## config.mk

```make
export PLATFORM = ihp-sg13g2
export DESIGN_NAME = fifo_byte_packer
export DESIGN_NICKNAME = d
export VERILOG_FILES = /design/src/rtl/fifo_byte_packer.sv
export SDC_FILE = /design/constraint.sdc
export NUM_CORES = 1
export LEC_CHECK = 0
export ABC_AREA = 1
export BUFFER_PORTS_ARGS = -buffer_cell sg13g2_buf_4
export CORE_MARGIN = 20
export CORE_UTILIZATION = 40
export DETAILED_ROUTE_END_ITERATION = 10
export HOLD_SLACK_MARGIN = 0.12
export PLACE_DENSITY = 0.66
export SYNTH_ARGS = -nofsm -noshare
export SYNTH_HDL_FRONTEND = slang
export SYNTH_SLANG_ARGS = --single-unit
```

## constraint.sdc

```tcl
create_clock -name read_clk -period 1.2 [get_ports read_clk]
set_input_delay 0.06 -clock read_clk [delete_from_list [all_inputs] [get_ports read_clk]]
set_output_delay 0.06 -clock read_clk [all_outputs]
set_load 0.05 [all_outputs]
```

## src/rtl/fifo_byte_packer.sv

```systemverilog
// Pops bytes from the async_fifo read port and packs them little-endian into LANES-lane words.
// A level flush emits any partial word together with its valid-lane count.
module fifo_byte_packer #(
  parameter int unsigned DATA_WIDTH = 8,
  parameter int unsigned LANES      = 4
) (
  input  logic                          read_clk,
  input  logic                          read_reset_n,
  input  logic                          fifo_empty,
  input  logic [DATA_WIDTH-1:0]         fifo_read_data,
  output logic                          fifo_read_en,
  input  logic                          flush,
  output logic [DATA_WIDTH*LANES-1:0]   word_data,
  output logic [$clog2(LANES):0]        word_bytes,
  output logic                          word_valid,
  input  logic                          word_ready,
  output logic                          busy
);

  localparam int unsigned LANE_W = $clog2(LANES);
  localparam int unsigned CNT_W  = LANE_W + 1;
  localparam int unsigned OCC_W  = CNT_W + 1;
  localparam int unsigned WORD_W = DATA_WIDTH * LANES;
  localparam logic [CNT_W-1:0] FULL = CNT_W'(LANES);

  logic [CNT_W-1:0]                   r_fill;
  logic                               r_rd_pend;
  logic [LANES-1:0][DATA_WIDTH-1:0]   r_pack;
  logic [WORD_W-1:0]                  r_word_data;
  logic [CNT_W-1:0]                   r_word_bytes;
  logic                               r_word_valid;

  logic                               w_out_free;
  logic                               w_xfer;
  logic                               w_flush_xfer;
  logic                               w_load;
  logic [CNT_W-1:0]                   w_fill_eff;
  logic [OCC_W-1:0]                   w_occupancy;
  logic [LANE_W-1:0]                  w_lane;
  logic [WORD_W-1:0]                  w_out_word;

  // Transfer decisions and pop gating; a full pack draining this edge frees room for a new pop
  always_comb begin
    w_out_free   = !r_word_valid || word_ready;
    w_xfer       = (r_fill == FULL) && w_out_free;
    w_flush_xfer = flush && !r_rd_pend && (r_fill != '0) && (r_fill < FULL) && w_out_free;
    w_load       = w_xfer || w_flush_xfer;
    w_fill_eff   = w_xfer ? '0 : r_fill;
    w_occupancy  = OCC_W'(w_fill_eff) + OCC_W'(r_rd_pend);
    w_lane       = LANE_W'(w_fill_eff);
    fifo_read_en = read_reset_n && !fifo_empty && !flush && (w_occupancy < OCC_W'(LANES));
  end

  // Filled lanes pass through, unfilled lanes read as zero
  always_comb begin
    w_out_word = '0;
    for (int i = 0; i < int'(LANES); i++) begin
      if (CNT_W'(i) < r_fill) begin
        w_out_word[i*DATA_WIDTH +: DATA_WIDTH] = r_pack[i];
      end
    end
  end

  // Pack register: the byte of a pop accepted last cycle lands at the effective fill lane
  always_ff @(posedge read_clk or negedge read_reset_n) begin
    if (!read_reset_n) begin
      r_fill    <= '0;
      r_rd_pend <= 1'b0;
      r_pack    <= '0;
    end else begin
      r_rd_pend <= fifo_read_en;
      if (r_rd_pend) begin
        r_pack[w_lane] <= fifo_read_data;
        r_fill         <= w_fill_eff + CNT_W'(1);
      end else if (w_load) begin
        r_fill <= '0;
      end
    end
  end

  // Output register: loads on a full or flush transfer, drops valid once accepted
  always_ff @(posedge read_clk or negedge read_reset_n) begin
    if (!read_reset_n) begin
      r_word_data  <= '0;
      r_word_bytes <= '0;
      r_word_valid <= 1'b0;
    end else if (w_load) begin
      r_word_data  <= w_out_word;
      r_word_bytes <= w_xfer ? FULL : r_fill;
      r_word_valid <= 1'b1;
    end else if (word_ready) begin
      r_word_valid <= 1'b0;
    end
  end

  assign word_data  = r_word_data;
  assign word_bytes = r_word_bytes;
  assign word_valid = r_word_valid;
  assign busy       = (r_fill != '0) || r_rd_pend || r_word_valid;

endmodule

```

Word-level counts from Yosys, hierarchy flattened
Cells that the tools add are included.

storage, ports and cells
  word-level logic and storage cells = 53
  bits in read-only memories = 0
  flip-flop bits (word level) = 72
  bits in latches = 0
  output and inout port bits = 38
  memories kept = 0
  memory bits (writable) = 0

cells by class
  bitwise gates (word level) = 0
  div/mod/pow operators = 0
  multipliers = 0
  reduce and logical (&&, ||, !) cells = 20
  equality and inequality tests = 1
  shifts and indexed selects = 0
  add/subtract/negate cells = 2
  magnitude comparators = 8
  multiplexer cells = 13

operators with widths
  kind                                                                          count
  8-bit two-way mux                                                             5
  32-bit bitwise mux                                                            1
  8-bit demux with 2-bit select                                                 1
  3-bit two-way mux                                                             4
  1-bit logical AND                                                             9
  1-bit by 3-bit less-than comparator with 1-bit output, first input constant   2
  2-bit by 3-bit less-than comparator with 1-bit output, first input constant   2
  3-bit by 1-bit adder with 4-bit output                                        1
  1-bit logical NOT                                                             4
  1-bit logical OR                                                              4
  4-bit by 3-bit less-than comparator with 1-bit output, second input constant  1
  2-bit nonzero test                                                            2
  3-bit by 1-bit adder with 3-bit output, second input constant                 1
  3-bit == test, second input constant                                          1
  2-bit by 3-bit less-than comparator with 1-bit output, second input constant  1
  3-bit less-than comparator, second input constant                             1
  3-bit nonzero test                                                            1
  2-bit by 1-bit >= comparator with 1-bit output, second input constant         1
  1-bit two-way mux                                                             2

Logic depth before layout (Yosys ltp)
Gate-level depths: netlist of run 1.

  depth after elaboration = 9
  depth in mapped cells = 8
  mapped depth without buffers = 6

Least setup slack after synthesis of run 1
No wires, ideal clock.

  path kind = register to register
  start = register r_word_valid, in the netlist word_valid
  end = register r_rd_pend
  period minus slack after synthesis = 1.209 ns
  setup slack = -0.009 ns
  data arrival time = 0.955 ns
  stages on the path, launching flop included = 5
  required time = 0.946 ns
  path buffers = 1
  cell sequence = dfrbpq_1 nand2_1 nand3_1 buf_4 a21oi_1

on the way
  longest elaborated chain between the ends = 7

RTL lines
  element                                                line  RTL
  start: declaration                                     31    logic r_word_valid;
  start signal: assignment                               86    r_word_valid <= 1'b0;
  start signal: assignment                               90    r_word_valid <= 1'b1;
  start signal: assignment                               92    r_word_valid <= 1'b0;
  1-bit logical NOT                                      44    w_out_free = !r_word_valid || word_ready;
  1-bit logical OR                                       44
  1-bit logical AND                                      45    w_xfer = (r_fill == FULL) && w_out_free;
  3-bit two-way mux                                      48    w_fill_eff = w_xfer ? '0 : r_fill;
  3-bit by 1-bit adder with 4-bit output                 49    w_occupancy = OCC_W'(w_fill_eff) + OCC_W'(r_rd_pend);
  4-bit by 3-bit less-than comparator with 1-bit output  51    fifo_read_en = read_reset_n && !fifo_empty && !flush && (w_occupancy < OCC_W'(LANES));
  1-bit logical AND                                      51
  net fifo_read_en                                       11    output logic fifo_read_en,
  end signal: assignment                                 71    r_rd_pend <= fifo_read_en;
  end: declaration                                       27    logic r_rd_pend;

The timed path passes the listed nets, and every way through them passes these cells.
A chain may end at the register's enable or synchronous reset.

Final worst setup path of run 1
  start = register r_fill[1]
  end = output port fifo_read_en

on the way
  longest elaborated chain between the ends = 6

RTL lines
  element                                                  line  RTL
  start: declaration                                       26    logic [CNT_W-1:0] r_fill;
  start signal: assignment                                 74    r_fill <= w_fill_eff + CNT_W'(1);
  3-bit == test                                            45
  1-bit logical AND                                        45
  3-bit two-way mux *                                      48
  3-bit by 1-bit adder with 4-bit output *                 49
  4-bit by 3-bit less-than comparator with 1-bit output *  51
  1-bit logical AND *                                      51
  end: declaration                                         11

Mark *: on every way between the ends. The rest lies on a longest branch, timed or not.

==> results of run 1 <==
-- report_power, final --
group	switching [mW]	internal, mW
registers	0.368	4.61
clock network	0.633	1.02
logic	1.76	0.997
-- cell type report --
| class | count | area share, % |
|---|---|---|
| Clock buffer | 17 | 5.66 |
| Clock inverter | 8 | 0.629 |
| Inverter | 33 | 2.70 |
| Multi-Input combinational cell | 181 | 22.0 |
| Sequential cell | 72 | 51.0 |
| Timing Repair Buffer | 102 | 18.1 |
-- synth_stat cells --
cell type,instances
nand2_1,73
dfrbpq_1,72
o21ai_1,50
inv_1,31
a21oi_1,18
nor2_1,15
nand2_2,8
nor2_2,7
nand3_1,6
buf_16,4
buf_8,4
buf_4,3
buf_2,1
inv_2,1
inv_4,1
nand2b_1,1
nand4_1,1
nor2b_1,1
nor3_2,1
-- registers in the layout, indices dropped and copies added (netlist names) --
signal,cells
r_rd_pend,1
r_pack,32
word_bytes,3
word_valid,1
r_fill,3
word_data,32
-- path summary, 6_finish.rpt --
| path | from | end | slack [ns] | cells after the start |
|---|---|---|---|---|
| setup / recovery | r_fill[1] | fifo_read_en | 0.04 | 6 |
| hold reg to reg | word_data[3] | word_data[3] | 0.29 | 2 |
| min in group asynchronous | read_reset_n | word_data[18] | 0.31 | 2 |
| setup reg to reg | r_fill[1] | word_data[13] | 0.10 | 8 |
| hold / removal | word_data[3] | word_data[3] | 0.29 | 2 |
| max in group asynchronous | read_reset_n | r_pack[30] | 0.46 | 4 |
-- layout by cell type, fill, tap and decap left out --
cell type,instances
dfrbpq_2,1
a21oi_1,17
inv_4,1
nand2_1,73
nand4_1,1
nand2b_1,1
nand2_2,8
inv_2,1
buf_8,17
nor2b_1,1
dfrbpq_1,71
nor2_1,15
nor2_2,7
dlygate4sd3_1,12
inv_1,39
buf_1,33
buf_4,53
buf_2,4
nor3_2,1
nand3_1,6
o21ai_1,50
a21oi_2,1
-- worst max-delay path, cell delays in order (launching register included) --
cell and delay [ns]:
dfrbpq_2 0.23, nand2_1 0.07, inv_1 0.06, nand2_2 0.07
nand3_1 0.12, a21oi_2 0.11, buf_8 0.11
-- metal layers --
layer,vias up,global-route usage [%],routed length (µm)
Metal5,-,0,0
Metal1,1234,-,-
Metal3,30,9.30,4520
Metal4,0,0,174
Metal2,1043,14.0,5390
-- logic make-up after synthesis --
group                  count (synthesis)  share of synthesized area [%]
AO/OA/AOI/OAI                         68                           11.1
buffers and inverters                 45                           9.27
flip-flops                            72                           63.4
AND/OR/NAND/NOR                      113                           16.2
-- per-stage QoR --
stage               power, mW  setup WS, ns  util [%]
finish                   9.38        0.0444      51.9
global route             9.83       -0.0635      51.9
CTS                      9.45      0.000492      51.7
detailed placement       7.73        0.0976      46.9
global placement         7.68         0.176      46.9
floorplan                7.14         0.205         -
-- timing repair --
item | 4_1_cts | 5_1_grt
setup endpoints to repair | 1 | 1
pin swaps | 1 | 1
setup buffers | 1 | 3
hold buffers | 12 | 0
gates resized for setup | 0 | 3
cloned | 0 | 0
hold endpoints to repair | 47 | 0
==> metrics.md, run 1 <==
| Metric | Value |
|---|---|
| DRT antenna net count | `0` |
| Gr ovfl total | `0` |
| Cell variety after synth | `19` |
| Fin area | `6930 µm²` |
| Vias | `2,307` |
| Max FO, Critical Path | `7` |
| Type of origin of the critical path | `flop` |
| CTS Buf Count | `17` |
| DP Area | `6250 µm²` |
| Fillers | `751` |
| Yosys Warn Count | `1` |
| Flip-flop and latch area | `3530 µm²` |
| DRT Pass-1 Iters | `4` |
| Status | `finished, violations left` |
| Nets | `420` |
| Period utilization | `96.3%` |
| Root Driver | `buf_4` |
| Synthesized area per cell | `18.7 µm²` |
| P_leak | `450 nW` |
| Seq cells post-synth | `72` |
| Initial Util | `41.7%` |
| WP data arrival | `about 1.1 ns` |
| DP HPWL | `7.39 mm` |
| Max VDD drop | `between 15 and 20 mV` |
| CP Class | `flop to output pin` |
| Hold Crit Class | `flop to flop` |
| Inst Count DP | `approximately 370` |
| # clock sinks | `72` |
| Final Max Slew Viols | `0` |
| Syn-to-layout area delta | `24.5%` |
| Max-fanout violation count | `1` |
| Yosys top cell by area | `dfrbpq_1` |
| All-Layer GR Usage | `5.70%` |
| DRC | `0` |
| Post-Synthesis Cell Area | `5560 µm²` |
| Vias in the first global route | `2,423` |
| Synth top area share | `63.4%` |
| Worst-case clock buffer depth | `2` |
| Violated checks | `max-fanout violations` |
| DIE HEIGHT | `158 µm` |
| WL/cell | `24.4 µm` |
| Register area share after synthesis | `63.4%` |
| Mapped Nets | `311` |
| Ant. Diodes | `0` |
| Fin crit period | `1.16 ns` |
| Ports | `51` |
| Routed vias/inst | `5.59` |
| Initial DRC Count | `76` |
| Buffers on Ports | `50` |
| Initial antenna violation count | `0` |
| Max Cap Viol | `0` |
| Core Box Area | `roughly 13,000 µm²` |
| Crit. End Element | `output pin` |
| Max Clk Rate | `865 MHz` |
| Synth area leaders | `dfrbpq_1 63%, nand2_1 9.5%, o21ai_1 8.2%, buf_16 3.3%, inv_1 3.0%` |
| H-tree lvl count | `4` |
| Die Width | `158 µm` |
| Worst-path clk slew | `0.03 ns` |
| Final setup fails | `0` |
| Total negative slack | `0 ns` |
| Die Area | `24,900 µm²` |
| Tap cells | `0` |
| WHS | `0.288 ns` |
| TritonCTS clock tree | `built` |
| Final wirelength | `10.1 mm` |
| PwrDens | `1360 nW/µm²` |
| Largest net degree at the start of global routing | `17` |
| Clk_skew | `0.00800 ns` |
| GP Congestion | `0.506` |
| Worst slew pin tran | `0.228 ns` |
| Post-synthesis cell count | `298` |
| Worst Path Required | `1.14 ns` |
| Count of endpoints failing hold in the final timing report | `0` |
| Final Instance Count excl. Fillers | `413` |
| Multi-input logic area | `~1500 µm²` |
| First-pass GRT wire length | `15.4 mm` |
| Clk Latency, worst-skew pair | `~0.33 ns` |
| Worst slew margin | `between 90% and 100%` |
| Rows | `30` |
| Share of cells above drive strength 1 | `a little under a quarter` |
Note: power is estimated with default switching activity, not from simulation.
==> inputs of run 2 (changes only) <==
--- a/constraint.sdc
+++ b/constraint.sdc
@@ -3,2 +3,2 @@
 set_output_delay 0.06 -clock read_clk [all_outputs]
-set_load 0.05 [all_outputs]
+set_load 0.01 [all_outputs]
==> metrics.md, run 2 (synthesized netlist as in run 1, its figures left out) <==
| Metric | Value |
|---|---|
| P_leak | `449 nW (was 450 nW)` |
| H-tree lvl count | `4 (unchanged)` |
| Commonest non-fill, non-tap cells in the layout | `73 x nand2_1, 70 x dfrbpq_1, 53 x buf_4 (was 73 x nand2_1, 71 x dfrbpq_1, 53 x buf_4)` |
| Type of origin of the critical path | `flop (unchanged)` |
| Ports | `51 (unchanged)` |
| Nets | `418 (was 420)` |
| Clk_skew | `0.00265 ns (was 0.00800 ns)` |
| Buffers on Ports | `50 (unchanged)` |
| Final Max Slew Viols | `0 (unchanged)` |
| CP Class | `flop to flop (was flop to output pin)` |
| Metal3 WL post-DR | `4.47 mm (was 4.52 mm)` |
| Worst R2R Setup Slack | `0.08 ns (was 0.10 ns)` |
| DRT antenna net count | `0 (unchanged)` |
| Root Driver | `buf_4 (unchanged)` |
| Final Power | `8.74 mW (was 9.38 mW)` |
| Total negative slack | `0 ns (unchanged)` |
| Status | `finished, violations left (unchanged)` |
| Core Box Area | `13,300 µm² (unchanged)` |
| Violated checks | `max-fanout violations (unchanged)` |
| DP HPWL | `7.39 mm (about the same)` |
| Clk Latency, worst-skew pair | `0.33 ns (about the same)` |
| Share of cells above drive strength 1 | `23.8% (was 22.8%)` |
| Initial antenna violation count | `0 (unchanged)` |
| Max Clk Rate | `891 MHz (was 865 MHz)` |
| Worst-path clk slew | `0.03 ns (about the same)` |
| Cell Chain, Critical Path | `nor2_2 > nand3_1 > a21oi_2 > dlygate4sd3_1 (was nand2_1 > inv_1 > nand2_2 > nand3_1 > a21oi_2 > buf_8)` |
| Worst-case clock buffer depth | `2 (unchanged)` |
| Rows | `30 (unchanged)` |
| Metal4 wire len | `70 µm (was 174 µm)` |
| Fin crit period | `1.12 ns (was 1.16 ns)` |
| Most common cell after layout, fill and taps aside | `nand2_1 (unchanged)` |
| Slowest CP cell | `dlygate4sd3_1 (was dfrbpq_2)` |
| Hold Crit Class | `flop to flop (unchanged)` |
| CTS Buf Count | `17 (unchanged)` |
| Final setup fails | `0 (unchanged)` |
| Final core occ | `51.9% (about the same)` |
| Delay-heaviest family, CP | `buffers and inverters (was simple AND/OR/NAND/NOR gates)` |
| DRC | `0 (unchanged)` |
| Die Width | `158 µm (unchanged)` |
| Worst slew margin | `90.8% (was 90.9%)` |
| WL Metal2 | `5.36 mm (was 5.39 mm)` |
| Fillers | `753 (was 751)` |
| Initial DRC Count | `89 (was 76)` |
| Vias | `2,214 (was 2,307)` |
| DP Worst Slack | `0.142 ns (was 0.0976 ns)` |
| Uppermost layer routed | `Metal4 (unchanged)` |
| RSZ-0062 raised after global routing | `no` |
| Max FO, Critical Path | `5 (was 7)` |
| Period utilization | `93.5% (was 96.3%)` |
| WHS | `0.287 ns (was 0.288 ns)` |
| Max Cap Viol | `0 (unchanged)` |
| WP data arrival | `1.34 ns (was 1.10 ns)` |
| Largest net degree at the start of global routing | `17 (unchanged)` |
| TritonCTS clock tree | `built (unchanged)` |
| Gr ovfl total | `0 (unchanged)` |
| Routed vias/inst | `5.39 (was 5.59)` |
| DIE HEIGHT | `158 µm (unchanged)` |
| WL/cell | `24.1 µm (was 24.4 µm)` |
| First-pass GRT wire length | `15.3 mm (was 15.4 mm)` |
| Worst slew pin tran | `0.230 ns (was 0.228 ns)` |
| Final worst setup slack | `0.0775 ns (was 0.0444 ns)` |
| Ant. Diodes | `0 (unchanged)` |
| # clock sinks | `72 (unchanged)` |
| DRT Pass-1 Iters | `4 (unchanged)` |
| Vias in the first global route | `2,358 (was 2,423)` |
| Crit path buf inv count | `1 (was 2)` |
| CP max stage delay | `0.40 ns (was 0.23 ns)` |
| Tap cells | `0 (unchanged)` |
| Worst Path Required | `1.42 ns (was 1.14 ns)` |
| All-Layer GR Usage | `5.73% (was 5.70%)` |
| Max-fanout violation count | `1 (unchanged)` |
| GP Congestion | `0.490 (was 0.506)` |
| Final wirelength | `9.91 mm (was 10.1 mm)` |
| Initial Util | `41.7% (unchanged)` |
| Max VDD drop | `18.8 mV (was 15.0 mV)` |
| PwrDens | `1260 nW/µm² (was 1360 nW/µm²)` |
| Syn-to-layout area delta | `24.6% (was 24.5%)` |
| Crit. End Element | `flop (was output pin)` |
| Count of endpoints failing hold in the final timing report | `0 (unchanged)` |
| Die Area | `24,900 µm² (unchanged)` |
==> run 2: cell types whose count changed in the layout (fill, tap and decap cells not counted), sizes merged <==
cell	change
buf	-3
dlygate4sd3	+1
==> run 2: final cells by class <==
type                       instances  area (µm²)  share of cell area (%)
clock buffer                      17         392                    5.66
clock inverter                     8        43.5                   0.629
inverter                          33         187                    2.70
multi-input combinational        181        1520                    22.0
sequential                        72        3530                    51.0
timing repair buffer             100        1250                    18.0
==> run 2: through the flow <==
step	std cells	instance area (µm²)
4_1_cts	409	6900
3_5_place_dp	370	6240
6_report	411	6930
3_3_place_gp	370	6240
5_1_grt	411	6930
2_1_floorplan	298	5560
==> run 2: tightest hold or removal path: cells and delay by family (launching register included) <==
kind             cells  cell delay (ns)
AND/OR/NAND/NOR      1             0.04
flip-flops           1             0.18
AO/OA/AOI/OAI        1             0.04
==> run 2: where the power goes <==
group,total (mW),switching (mW),internal [mW]
clock network,1.68,0.656,1.02
registers,4.97,0.358,4.61
logic,2.09,1.09,1.01
total,8.74,2.10,6.64
==> run 2: final timing paths <==
check	start	to	cells past startpoint
min in group asynchronous	read_reset_n	r_pack[12]	2
worst max register to register	r_fill[1]	r_rd_pend	4
worst min register to register	r_pack[26]	r_pack[26]	2
worst max-delay path	r_fill[1]	r_rd_pend	4
worst min-delay path	r_pack[26]	r_pack[26]	2
max in group asynchronous	read_reset_n	r_pack[19]	4
==> run 2: repair_timing <==
item,in CTS,in global routing
hold buffers,13,0
pin swaps,1,1
setup endpoints to repair,1,2
setup buffers,1,2
hold endpoints to repair,40,0
gates resized for setup,1,3
==> run 2: routing by layer <==
metal | vias to the layer above | track usage, %
Metal1 | 1229 | -
Metal2 | 968 | 13.8
Metal3 | 17 | 9.55
Metal4 | 0 | 0
Metal5 | - | 0
